==> src/rtl/window_stream_ctrl.sv <==
// -----------------------------------------------------------------------------
// window_stream_ctrl
//   Sequences a pixel-word stream into the 3-row line-buffer window datapath.
//   It drives the datapath shift enable and tracks the row/column of the next
//   write. It marks which datapath windows are complete and hands them
//   downstream with valid/ready handshaking and frame framing.
//
// Ports
//   clk, rst           clock (rising edge), asynchronous active-high reset
//   in_valid, in_sof   input word available / word is pixel (0,0)
//   in_ready           controller accepts the input word this cycle
//   write_en           datapath shift enable (combinational)
//   out_valid          datapath window w0..w5 is complete and held
//   out_ready          downstream consumes the window
//   out_row, out_col   position of the newest word in the window
//   out_last           final window of the frame
//   frame_done         one-cycle pulse after the last window is consumed
//   sof_err            sticky: in_sof seen mid-frame (cleared by rst only)
//   stat_drop          words discarded in IDLE, saturating (optional)
//   stat_frames        frame_done pulses, saturating (optional)
//
// Optional feature macro: WINDOW_STREAM_CTRL_STATS_EN enables the stat_* ports.
// -----------------------------------------------------------------------------
module window_stream_ctrl #(
  parameter int IMG_WIDTH  = 78,
  parameter int IMG_HEIGHT = 64,
  parameter int COL_W      = 7,
  parameter int ROW_W      = 7
) (
  input  logic             clk,
  input  logic             rst,
  input  logic             in_valid,
  input  logic             in_sof,
  output logic             in_ready,
  output logic             write_en,
  output logic             out_valid,
  input  logic             out_ready,
  output logic [ROW_W-1:0] out_row,
  output logic [COL_W-1:0] out_col,
  output logic             out_last,
  output logic             frame_done,
  output logic             sof_err
`ifdef WINDOW_STREAM_CTRL_STATS_EN
  ,
  output logic [15:0]      stat_drop,
  output logic [15:0]      stat_frames
`endif
);

  localparam logic [COL_W-1:0] COL_ZERO = {COL_W{1'b0}};
  localparam logic [ROW_W-1:0] ROW_ZERO = {ROW_W{1'b0}};
  localparam logic [COL_W-1:0] COL_ONE  = COL_W'(1);
  localparam logic [ROW_W-1:0] ROW_ONE  = ROW_W'(1);
  localparam logic [COL_W-1:0] LAST_COL = COL_W'(IMG_WIDTH - 1);
  localparam logic [ROW_W-1:0] LAST_ROW = ROW_W'(IMG_HEIGHT - 1);
  // First row whose writes complete a 3-row window.
  localparam logic [ROW_W-1:0] WIN_ROW  = ROW_W'(2);

  typedef enum logic [1:0] {
    IDLE   = 2'd0,
    ACTIVE = 2'd1,
    DRAIN  = 2'd2
  } state_t;

  state_t           state_r;
  logic [ROW_W-1:0] row_r;
  logic [COL_W-1:0] col_r;
  logic             out_valid_r;
  logic [ROW_W-1:0] out_row_r;
  logic [COL_W-1:0] out_col_r;
  logic             out_last_r;
  logic             frame_done_r;
  logic             sof_err_r;

  logic             in_ready_s;
  logic             write_s;
  logic [ROW_W-1:0] wr_row_s;
  logic [COL_W-1:0] wr_col_s;
  logic [ROW_W-1:0] nxt_row_s;
  logic [COL_W-1:0] nxt_col_s;
  logic             frame_end_s;
  logic             qual_s;
  logic             consume_s;

  // Handshake, write position and window qualification for the current cycle.
  always_comb begin
    in_ready_s = 1'b0;
    case (state_r)
      IDLE:    in_ready_s = 1'b1;
      ACTIVE:  in_ready_s = ~out_valid_r | out_ready;
      DRAIN:   in_ready_s = 1'b0;
      default: in_ready_s = 1'b0;
    endcase

    // IDLE discards non-sof words, so only sof (or any ACTIVE word) shifts.
    write_s = in_valid & in_ready_s & ((state_r != IDLE) | in_sof);

    // A sof word always lands at (0,0), even when it restarts a frame.
    if (in_sof) begin
      wr_row_s = ROW_ZERO;
      wr_col_s = COL_ZERO;
    end else begin
      wr_row_s = row_r;
      wr_col_s = col_r;
    end

    if (wr_col_s == LAST_COL) begin
      nxt_col_s = COL_ZERO;
      nxt_row_s = wr_row_s + ROW_ONE;
    end else begin
      nxt_col_s = wr_col_s + COL_ONE;
      nxt_row_s = wr_row_s;
    end

    frame_end_s = (wr_row_s == LAST_ROW) & (wr_col_s == LAST_COL);
    // Column 0 would straddle a line boundary; rows 0-1 lack a full window.
    qual_s      = write_s & (wr_row_s >= WIN_ROW) & (wr_col_s != COL_ZERO);
    consume_s   = out_valid_r & out_ready;
  end

  // Frame sequencing FSM with row/column position and error tracking.
  always_ff @(posedge clk or posedge rst) begin
    if (rst) begin
      state_r      <= IDLE;
      row_r        <= ROW_ZERO;
      col_r        <= COL_ZERO;
      frame_done_r <= 1'b0;
      sof_err_r    <= 1'b0;
    end else begin
      frame_done_r <= 1'b0;
      case (state_r)
        IDLE: begin
          if (write_s) begin
            state_r <= ACTIVE;
            row_r   <= nxt_row_s;
            col_r   <= nxt_col_s;
          end
        end
        ACTIVE: begin
          if (write_s) begin
            if (in_sof && ((row_r != ROW_ZERO) || (col_r != COL_ZERO))) begin
              sof_err_r <= 1'b1;
            end
            if (frame_end_s) begin
              state_r <= DRAIN;
              row_r   <= ROW_ZERO;
              col_r   <= COL_ZERO;
            end else begin
              row_r   <= nxt_row_s;
              col_r   <= nxt_col_s;
            end
          end
        end
        DRAIN: begin
          if (consume_s && out_last_r) begin
            state_r      <= IDLE;
            frame_done_r <= 1'b1;
          end
        end
        default: begin
          state_r <= IDLE;
          row_r   <= ROW_ZERO;
          col_r   <= COL_ZERO;
        end
      endcase
    end
  end

  // Output window register: a qualifying write wins over a plain consume.
  always_ff @(posedge clk or posedge rst) begin
    if (rst) begin
      out_valid_r <= 1'b0;
      out_row_r   <= ROW_ZERO;
      out_col_r   <= COL_ZERO;
      out_last_r  <= 1'b0;
    end else if (qual_s) begin
      out_valid_r <= 1'b1;
      out_row_r   <= wr_row_s;
      out_col_r   <= wr_col_s;
      out_last_r  <= frame_end_s;
    end else if (consume_s) begin
      out_valid_r <= 1'b0;
      out_last_r  <= 1'b0;
    end
  end

`ifdef WINDOW_STREAM_CTRL_STATS_EN
  logic [15:0] stat_drop_r;
  logic [15:0] stat_frames_r;

  // Saturating counters for discarded idle words and completed frames.
  always_ff @(posedge clk or posedge rst) begin
    if (rst) begin
      stat_drop_r   <= 16'h0000;
      stat_frames_r <= 16'h0000;
    end else begin
      if ((state_r == IDLE) && in_valid && !in_sof && (stat_drop_r != 16'hFFFF)) begin
        stat_drop_r <= stat_drop_r + 16'd1;
      end
      if (frame_done_r && (stat_frames_r != 16'hFFFF)) begin
        stat_frames_r <= stat_frames_r + 16'd1;
      end
    end
  end

  assign stat_drop   = stat_drop_r;
  assign stat_frames = stat_frames_r;
`endif

  assign in_ready   = in_ready_s;
  assign write_en   = write_s;
  assign out_valid  = out_valid_r;
  assign out_row    = out_row_r;
  assign out_col    = out_col_r;
  assign out_last   = out_last_r;
  assign frame_done = frame_done_r;
  assign sof_err    = sof_err_r;

endmodule

==> config.mk <==
export PLATFORM = asap7
export DESIGN_NAME = window_stream_ctrl
export DESIGN_NICKNAME = d
export VERILOG_FILES = /design/src/rtl/window_stream_ctrl.sv
export SDC_FILE = /design/constraint.sdc
export NUM_CORES = 1
export LEC_CHECK = 0
export BUFFER_PORTS_ARGS = -buffer_cell BUFx2_ASAP7_75t_R
export CELL_PAD_IN_SITES_DETAIL_PLACEMENT = 0
export CELL_PAD_IN_SITES_GLOBAL_PLACEMENT = 2
export CORE_UTILIZATION = 33
export CORNER = TC
export CTS_CLUSTER_DIAMETER = 30
export DETAILED_ROUTE_END_ITERATION = 16
export PLACE_DENSITY_LB_ADDON = 0.15
export RECOVER_POWER = 100
export SLEW_MARGIN = 20
export SYNTH_ARGS = -nofsm -noshare
export SYNTH_HDL_FRONTEND = slang
export SYNTH_SLANG_ARGS = --single-unit
export TNS_END_PERCENT = 100
==> constraint.sdc <==
# times in ps, capacitances in fF
create_clock -name clk -period 265 [get_ports clk]
set_clock_uncertainty 10 [all_clocks]
set_input_delay 26.5 -clock clk [delete_from_list [all_inputs] [get_ports clk]]
set_output_delay 26.5 -clock clk [all_outputs]
set_load 3 [all_outputs]
==> flow_summary.toml, run 1 <==
[worst_setup_path]
crit_chain = "AND3x1 -> OR3x1 -> INVx2 -> BUFx6f -> BUFx6f -> BUFx6f"
end_kind = "output pin"
crit_arrival_ps = 263
required_ps = 229
cp_common_cell = "BUFx6f"
crit_start = "state_r[0]$_DFFE_PP0P_"
slowest_delay_ps = 84
crit_end = "write_en"
r2r_end = "col_r[6]$_DFFE_PP0P_"
slowest_stage = "DFFASRHQNx1"
r2r_start = "state_r[0]$_DFFE_PP0P_"
setup.worst_path.class = "register to output pin"
cp-start-kind = "register"
rr_worst_depth = 8
r2r_setup_slack_ps = -27
worstPathMaxFanout = 5

[clock_tree]
cts_sinks = 34
numCtsBuffers = 5
worstSkewPairLatency_ps = 52
cts_tree = "done"
cts_root_buffer = "BUFx2"
clk_pin_slew_worst_paths_ps = 31
clock_path_buffers = 2
htreeDepth = 2

[synth]
netlist_area_sq_um = 28.1
synthArstFlopShare = 1.00
yosys.cell_types.count = 24
synth_top_cell_area_share = 0.458
synth.area.top_cells = "DFFASRHQNx1 46%, NAND2x1 6.5%, AO21x1 6.2%, OA21x2 6.2%, INVx1 5.9%"
avgSynthCellArea_sq_um = 0.131
ys_warn_count = 1
postSynthCellCount = 214
ys_seq_elements = 34
ys_seq_area_frac = 0.458
yosys.area.top_type = "DFFASRHQNx1"
synth_ff_type = "DFFASRHQNx1"

[layout]
final_cells = 398
final_common_cell = "BUFx3"
nNetsFinal = 336
seqCellArea_sq_um = 12.9
area_growth_pct = 45.6
multi_input_area_sq_um = 13.5
num-fill-cells = 483
layout_common_cells = "53 x BUFx3, 38 x INVx1, 34 x DFFASRHQNx1, 34 x TIEHIx1, 31 x BUFx2"
drive_above_1_share = 0.437
final_area_sq_um = 41.0
diodes = 0

[grt]
grt_use_total = 0.0665
grt_max_degree = 35
grt_pass1_wl_um = 1060
grt_pass1_vias = 2211
grt-ovfl-total = 0

[route]
drc_errors = 0
routedWlPerCell_um = 1.62
ant_nets = 0
drt_iter0_drc = 45
firstDrtPassIters = 2
num_vias = 2305
vias_per_cell = 5.79
finalWirelength_um = 643

[floorplan]
pin_count = 25
die_y_um = 11.2
rows = 33
die_w_um = 11.2
coreArea_sq_um = 81.8
die_area_sq_um = 126
initial_core_util = 0.344

[sta]
setup_ws_ps = -34.3
max_freq_mhz = 3340
hold_viol = 0
period_share = 1.13
setup_viol = 32
relSlewSlack = 0.520
fin_crit_ps = 299
tightest_slew_ps = 153
fin_setup_tns_ps = -449
finalMaxSlewViolations = 0
grt_setup_unrepaired = "true"

[placed_design]
port_buffers = 24
placed_area_sq_um = 36.4
pre_cts_slack_ps = -25.0
hpwl_um = 450
place_inst = 369
gp_congestion = 0.535

[power]
p_leak_nw = 39.8
p_clk_frac = 0.397
irDropWorstVdd_uv = 2560
p_switching_uw = 83.5
power_density_nw_per_um2 = 6250
seq_power_share = 0.372
sw_frac_of_total = 0.326
p_int_uw = 173
p_comb_frac = 0.231

[status]
violations = "setup timing"
status = "finished, violations left"

[min_path]
hp-class = "input pin to register"

[flow_run]
cap_violations = 0
## state kept, by name (all words and copies together), names as in the netlist
name	count
col_r	7
frame_done	1
out_col	7
out_last	1
out_row	7
out_valid	1
row_r	7
sof_err	1
state_r	2
## final cells by class
class	count	area share
multi-input cells	125	0.330
flip-flops and latches	34	0.315
repair buffers	92	0.210
well taps	66	0.0470
inverters	39	0.0420
tie cells	34	0.0363
clock buffers	8	0.0199
## cell families after synthesis
kind of cell	synth area share
other cells	0.00155
buf+inv	0.103
simple gates	0.260
flops	0.458
compound gates	0.178
## power groups by stage
stage | Combinational [mW] | Clock, mW | Sequential, mW
floorplan | 0.0326 | 0 | 0.100
global placement | 0.0529 | 0 | 0.0988
detailed placement | 0.0526 | 0 | 0.0989
CTS | 0.0575 | 0.105 | 0.0952
global route | 0.0624 | 0.109 | 0.0954
finish | 0.0592 | 0.102 | 0.0952
## per-stage QoR
stage | hold slack (ps) | power (mW) | utilization
floorplan | 43.7 | 0.133 | -
global placement | 45.1 | 0.152 | 0.445
detailed placement | 45.7 | 0.151 | 0.445
CTS | 10.4 | 0.257 | 0.486
global route | 9.49 | 0.266 | 0.501
finish | 13.3 | 0.256 | 0.501
## per-layer routing
layer  vias to the layer above  part of all wire  routed length (um)  global-route usage
M7                           -                 0                   0                   0
M3                          92              0.50                 320               0.136
M1                         912                 -                   -                   -
M6                           0                 0                   0                   0
M2                        1285              0.42                 267               0.153
M5                           0             0.028                  18              0.0204
M4                          16             0.056                  36              0.0142
## worst max-delay path: cells and delay by family, from the launching register on
kind	cells	cell delay (ps)
flip-flops	1	84
buffers and inverters	4	64
AND/OR/NAND/NOR	2	61
## how the worst min path moves through the flow
stage               cells after the start  slack, ps                   end           startpoint
floorplan                               1         44   sof_err$_DFFE_PP0P_  sof_err$_DFFE_PP0P_
global placement                        1         45   sof_err$_DFFE_PP0P_  sof_err$_DFFE_PP0P_
detailed placement                      1         46   sof_err$_DFFE_PP0P_  sof_err$_DFFE_PP0P_
CTS                                     3         10  frame_done$_DFF_PP0_            out_ready
global route                            3          9  frame_done$_DFF_PP0_            out_ready
finish                                  3         13  frame_done$_DFF_PP0_            out_ready
## synthesized netlist by cell type, types with 3 or more instances
cell type     n
AND5x1        5
OAI21x1       5
AND4x1        7
OR2x2         4
OA211x2       3
INVx1        38
DFFASRHQNx1  34
AND2x2        5
OA21x2       17
NOR2x1        6
OR3x1         6
BUFx2        14
AO21x1       20
NOR3x1        3
OR4x1        12
NAND2x1      21
AND3x1        6
## timing repair
item	CTS	global route
resized for setup	22	19
endpoints found under the hold margin	36	0
hold buffers	2	0
pin swaps	16	8
cloned	3	0
setup endpoints to repair	32	34
setup buffers	15	4
Power figures use the tool's default switching activity.
==> inputs of run 2 (changes only) <==
--- a/config.mk
+++ b/config.mk
@@ -6,14 +6,17 @@
 export NUM_CORES = 1
 export LEC_CHECK = 0
 export BUFFER_PORTS_ARGS = -buffer_cell BUFx2_ASAP7_75t_R
+export CAP_MARGIN = 20
 export CELL_PAD_IN_SITES_DETAIL_PLACEMENT = 0
 export CELL_PAD_IN_SITES_GLOBAL_PLACEMENT = 2
+export CORE_ASPECT_RATIO = 1.25
 export CORE_UTILIZATION = 33
 export CORNER = TC
 export CTS_CLUSTER_DIAMETER = 30
 export DETAILED_ROUTE_END_ITERATION = 16
 export PLACE_DENSITY_LB_ADDON = 0.15
 export RECOVER_POWER = 100
+export SKIP_CTS_REPAIR_TIMING = 1
 export SLEW_MARGIN = 20
 export SYNTH_ARGS = -nofsm -noshare
 export SYNTH_HDL_FRONTEND = slang
==> run 2 against run 1 <==
Compared with the run above:
- the flow still finishes with violations (setup timing)
- total power decreased by 0.84%
- critical path depth down 1
- wire length is 3.6% lower
- first-iteration DRC count down 56%
==> flow_summary.toml, run 2 (synthesized netlist as in run 1, its figures left out) <==
[sta]
grt_setup_unrepaired = "true"
fin_setup_tns_ps = -189
setup_viol = 27
fin_crit_ps = 296
finalMaxSlewViolations = 0
setup_ws_ps = -31.1
fin_hold_ws_ps = 13.1
relSlewSlack = 0.525
tightest_slew_ps = 152
period_share = 1.12
hold_viol = 0
max_freq_mhz = 3380

[floorplan]
die_y_um = 12.3
pin_count = 25
die_w_um = 10.3
coreArea_sq_um = 82.0
initial_core_util = 0.343
die_area_sq_um = 126
rows = 37

[worst_setup_path]
cp-start-kind = "register"
r2r_setup_slack_ps = -23
worstPathMaxFanout = 7
crit_end = "write_en"
r2r_start = "col_r[2]$_DFFE_PP0P_"
setup.worst_path.class = "register to output pin"
crit_arrival_ps = 260
rr_worst_depth = 5
r2r_end = "row_r[6]$_DFFE_PP0P_"
required_ps = 229
end_kind = "output pin"
crit_start = "state_r[0]$_DFFE_PP0P_"

[route]
drc_errors = 0
vias_per_cell = 5.68
drt_iter0_drc = 20
firstDrtPassIters = 3
finalWirelength_um = 620
ant_nets = 0
num_vias = 2242
routedWlPerCell_um = 1.57

[layout]
final_area_sq_um = 38.9
area_growth_pct = 38.2
final_common_cell = "BUFx3"
nNetsFinal = 325
final_cells = 395
utilization = 0.474
num-fill-cells = 479
diodes = 0
layout_common_cells = "47 x BUFx3, 37 x INVx1, 34 x DFFASRHQNx1, 34 x TIEHIx1, 32 x BUFx2"
drive_above_1_share = 0.383

[power]
irDropWorstVdd_uv = 1850
power_density_nw_per_um2 = 6530
power_uw = 254
p_leak_nw = 35.2

[placed_design]
gp_congestion = 0.519
pre_cts_slack_ps = -29.8
port_buffers = 24
hpwl_um = 465
place_inst = 374
placed_area_sq_um = 36.3

[clock_tree]
htreeDepth = 2
cts_tree = "done"
cts_root_buffer = "BUFx2"
clock_path_buffers = 2
cts_sinks = 34
clk_pin_slew_worst_paths_ps = 32
worstSkewPairLatency_ps = 51
numCtsBuffers = 5

[grt]
m3_usage = 0.125
grt_use_total = 0.0600
grt_pass1_wl_um = 953
grt_use_m2 = 0.133
grt_max_degree = 35
grt-ovfl-total = 0
grt-busiest-layer = "M2"
use_m4 = 0.0146
grt_pass1_vias = 2032

[status]
status = "finished, violations left"
violations = "setup timing"

[flow_run]
cap_violations = 0

[min_path]
hp-class = "input pin to register"
[run 2: changes by cell type in the layout (fill, tap and decap cells not counted)]
cell     previous run  this run
AND2x2              2         3
BUFx3              53        47
BUFx6f             13         8
INVx1              38        37
NAND2x2            11         0
AND5x2              1         0
NAND2x1            10        21
AND2x4              3         2
AND5x1              4         5
BUFx12f             1         0
INVx2               1         2
BUFx2              31        32
[run 2: how the worst min path moves through the flow]
| stage | endpoint | slack, ps | startpoint | depth (start not counted) |
|---|---|---|---|---|
| 2_1_floorplan | sof_err$_DFFE_PP0P_ | 44 | sof_err$_DFFE_PP0P_ | 1 |
| 3_3_place_gp | sof_err$_DFFE_PP0P_ | 45 | sof_err$_DFFE_PP0P_ | 1 |
| 3_5_place_dp | sof_err$_DFFE_PP0P_ | 46 | sof_err$_DFFE_PP0P_ | 1 |
| 4_1_cts | frame_done$_DFF_PP0_ | -7 | out_ready | 2 |
| 5_1_grt | frame_done$_DFF_PP0_ | 10 | out_ready | 3 |
| 6_report | frame_done$_DFF_PP0_ | 13 | out_ready | 3 |
[run 2: layer usage]
metal / routed length [um] / vias up
M3: 326 / 96
M7: 0 / -
M4: 41 / 20
M5: 19 / 0
M6: 0 / 0
M1: - / 890
M2: 233 / 1236
[run 2: critical path, stage by stage, from the launching register on]
cell,delay (ps)
DFFASRHQNx1,81
NOR3x1,27
OR3x1,37
INVx2,21
BUFx6f,22
BUFx6f,16
[run 2: cell type report]
cell class,count,area (sq um),area share
clock buffers,8,0.816,0.0210
repair buffers,81,7.17,0.184
inverters,39,1.74,0.0446
multi-input cells,125,12.6,0.325
tie cells,34,1.49,0.0382
well taps,74,2.16,0.0555
flip-flops and latches,34,12.9,0.331
[run 2: where the power goes]
group          internal, mW  leakage, nW  switching [mW]  total [mW]
registers            0.0930         5.02         0.00214      0.0951
logic                0.0270         29.2          0.0298      0.0568
clock network        0.0512        0.955          0.0508       0.102
==> inputs of run 3 (changes only) <==
--- a/config.mk
+++ b/config.mk
@@ -16,7 +16,6 @@
 export DETAILED_ROUTE_END_ITERATION = 16
 export PLACE_DENSITY_LB_ADDON = 0.15
 export RECOVER_POWER = 100
-export SKIP_CTS_REPAIR_TIMING = 1
 export SLEW_MARGIN = 20
 export SYNTH_ARGS = -nofsm -noshare
 export SYNTH_HDL_FRONTEND = slang
==> run 3 against run 2 <==
Compared with the run above:
- the run still ends with setup timing unresolved
- non-clock buffer count grew 11
- critical path depth stayed put
- hold slack worse by 0.25 ps
- via count grew 3.3%
- die area unchanged
- first-iteration DRC count is 10% lower
- sequential share of layout area fell by 1.8 points
- combinational power is 7.4% higher
- core utilization is 2.8 points higher
- sequential cell count did not move
- count of clock-buffer cells in the layout unchanged
- critical path type is now register to register
==> flow_summary.toml, run 3 (synthesized netlist as in run 1, its figures left out) <==
[clock_tree]
worstSkewPairLatency_ps = 51
clock_path_buffers = 2
clk_pin_slew_worst_paths_ps = 33
htreeDepth = 2
numCtsBuffers = 5
cts_root_buffer = "BUFx2"
cts_sinks = 34
cts_tree = "done"

[worst_setup_path]
end_kind = "register"
r2r_start = "col_r[2]$_DFFE_PP0P_"
cp-start-kind = "register"
r2r_setup_slack_ps = -23
setup.worst_path.class = "register to register"
r2r_end = "row_r[6]$_DFFE_PP0P_"
required_ps = 302
rr_worst_depth = 5
worstPathMaxFanout = 5
crit_arrival_ps = 326

[power]
p_int_uw = 173
power_density_nw_per_um2 = 6280
sw_frac_of_total = 0.330
seq_power_share = 0.368
p_comb_frac = 0.236
p_leak_nw = 39.1
irDropWorstVdd_uv = 1860
p_switching_uw = 85.3
p_clk_frac = 0.396

[route]
wl_m3_um = 341
finalWirelength_um = 642
firstDrtPassIters = 3
drc_errors = 0
vias_per_cell = 5.71
num_vias = 2317
routedWlPerCell_um = 1.58
wl_m2_um = 241
drt_iter0_drc = 18
m4_length_um = 39
ant_nets = 0

[sta]
fin_crit_ps = 288
max_freq_mhz = 3470
fin_hold_ws_ps = 12.9
finalMaxSlewViolations = 0
setup_viol = 26
grt_setup_unrepaired = "true"
tightest_slew_ps = 152
relSlewSlack = 0.524
setup_ws_ps = -23.4
hold_viol = 0
period_share = 1.09

[status]
violations = "setup timing"
status = "finished, violations left"

[grt]
grt-ovfl-total = 0
grt_pass1_vias = 2159
grt_use_m2 = 0.140
grt_max_degree = 35
grt_pass1_wl_um = 1020
grt-busiest-layer = "M2"
use_m4 = 0.0136
m3_usage = 0.139
grt_use_total = 0.0643

[flow_run]
cap_violations = 0

[layout]
nNetsFinal = 336
layout_common_cells = "54 x BUFx3, 37 x INVx1, 34 x DFFASRHQNx1, 34 x TIEHIx1, 32 x BUFx2"
final_common_cell = "BUFx3"
diodes = 0
drive_above_1_share = 0.452
num-fill-cells = 472
area_growth_pct = 46.3

[floorplan]
initial_core_util = 0.343
die_w_um = 10.3
rows = 37
pin_count = 25
die_area_sq_um = 126
die_y_um = 12.3
coreArea_sq_um = 82.0

[placed_design]
gp_congestion = 0.519
port_buffers = 24
hpwl_um = 465
pre_cts_slack_ps = -29.8

[min_path]
hp-class = "input pin to register"
min_path_cells = 3
min_from = "out_ready"
holdPathEnd = "frame_done$_DFF_PP0_"
run 3: changes by cell type in the layout (fill, tap and decap cells not counted), moves of 2 or more:
cell / change
NAND2x1: -11
NAND2x2: +11
BUFx3: +7
BUFx6f: +3
AND5x1: -2
AND5x2: +2
run 3: routing by layer:
layer  up-vias  part of all wire
M1         912                 -
M2        1293              0.38
M3          93              0.53
M4          19             0.061
M5           0             0.030
M6           0                 0
M7           -                 0
run 3: through the flow:
step                power, mW  area, sq um  std cells  setup TNS [ps]   util
finish                  0.259         41.2        406            -219  0.502
global route            0.268         41.2        406            -427  0.502
CTS                     0.256         39.8        399            -250  0.485
detailed placement      0.148         36.3        374            -218  0.443
global placement        0.149         36.3        374            -205  0.443
floorplan               0.133         29.7        247            -206      -
run 3: how the worst max path moves through the flow:
stage                                     start              endpoint  slack [ps]  depth (start not counted)
final                      col_r[2]$_DFFE_PP0P_  row_r[6]$_DFFE_PP0P_         -23                          5
after floorplan            col_r[0]$_DFFE_PP0P_  out_last$_DFFE_PP0P_         -35                          6
after global routing      out_valid$_DFFE_PP0P_              write_en         -30                          6
after CTS                  col_r[2]$_DFFE_PP0P_  row_r[6]$_DFFE_PP0P_         -23                          5
after global placement     col_r[2]$_DFFE_PP0P_  out_last$_DFFE_PP0P_         -26                          5
after detailed placement   col_r[2]$_DFFE_PP0P_  out_last$_DFFE_PP0P_         -30                          5
run 3: repair_timing:
action	in CTS	in global routing
setup buffers	12	8
hold buffers	2	0
cloned	3	0
setup endpoints to repair	30	34
endpoints found under the hold margin	23	0
pin swaps	16	18
gates resized for setup	25	14
run 3: layout make-up:
class,instances,area [sq um],share of cell area
Multi-Input combinational cell,125,13.7,0.334
Sequential cell,34,12.9,0.313
Timing Repair Buffer,92,8.34,0.203
Tap cell,74,2.16,0.0524
Inverter,39,1.74,0.0422
Tie cell,34,1.49,0.0361
Clock buffer,8,0.816,0.0198
run 3: worst max-delay path, stage by stage (launching register included):
cell,delay (ps)
DFFASRHQNx1,66
OR4x1,40
OR4x1,47
OR4x1,49
OR4x1,37
OA211x2,35
run 3: power groups by stage:
stage                     logic, mW  registers [mW]  clock network, mW
after floorplan              0.0326           0.100                  0
after global placement       0.0504          0.0984                  0
after detailed placement     0.0500          0.0984                  0
after CTS                    0.0565          0.0951              0.105
after global routing         0.0639          0.0953              0.109
final                        0.0610          0.0951              0.103
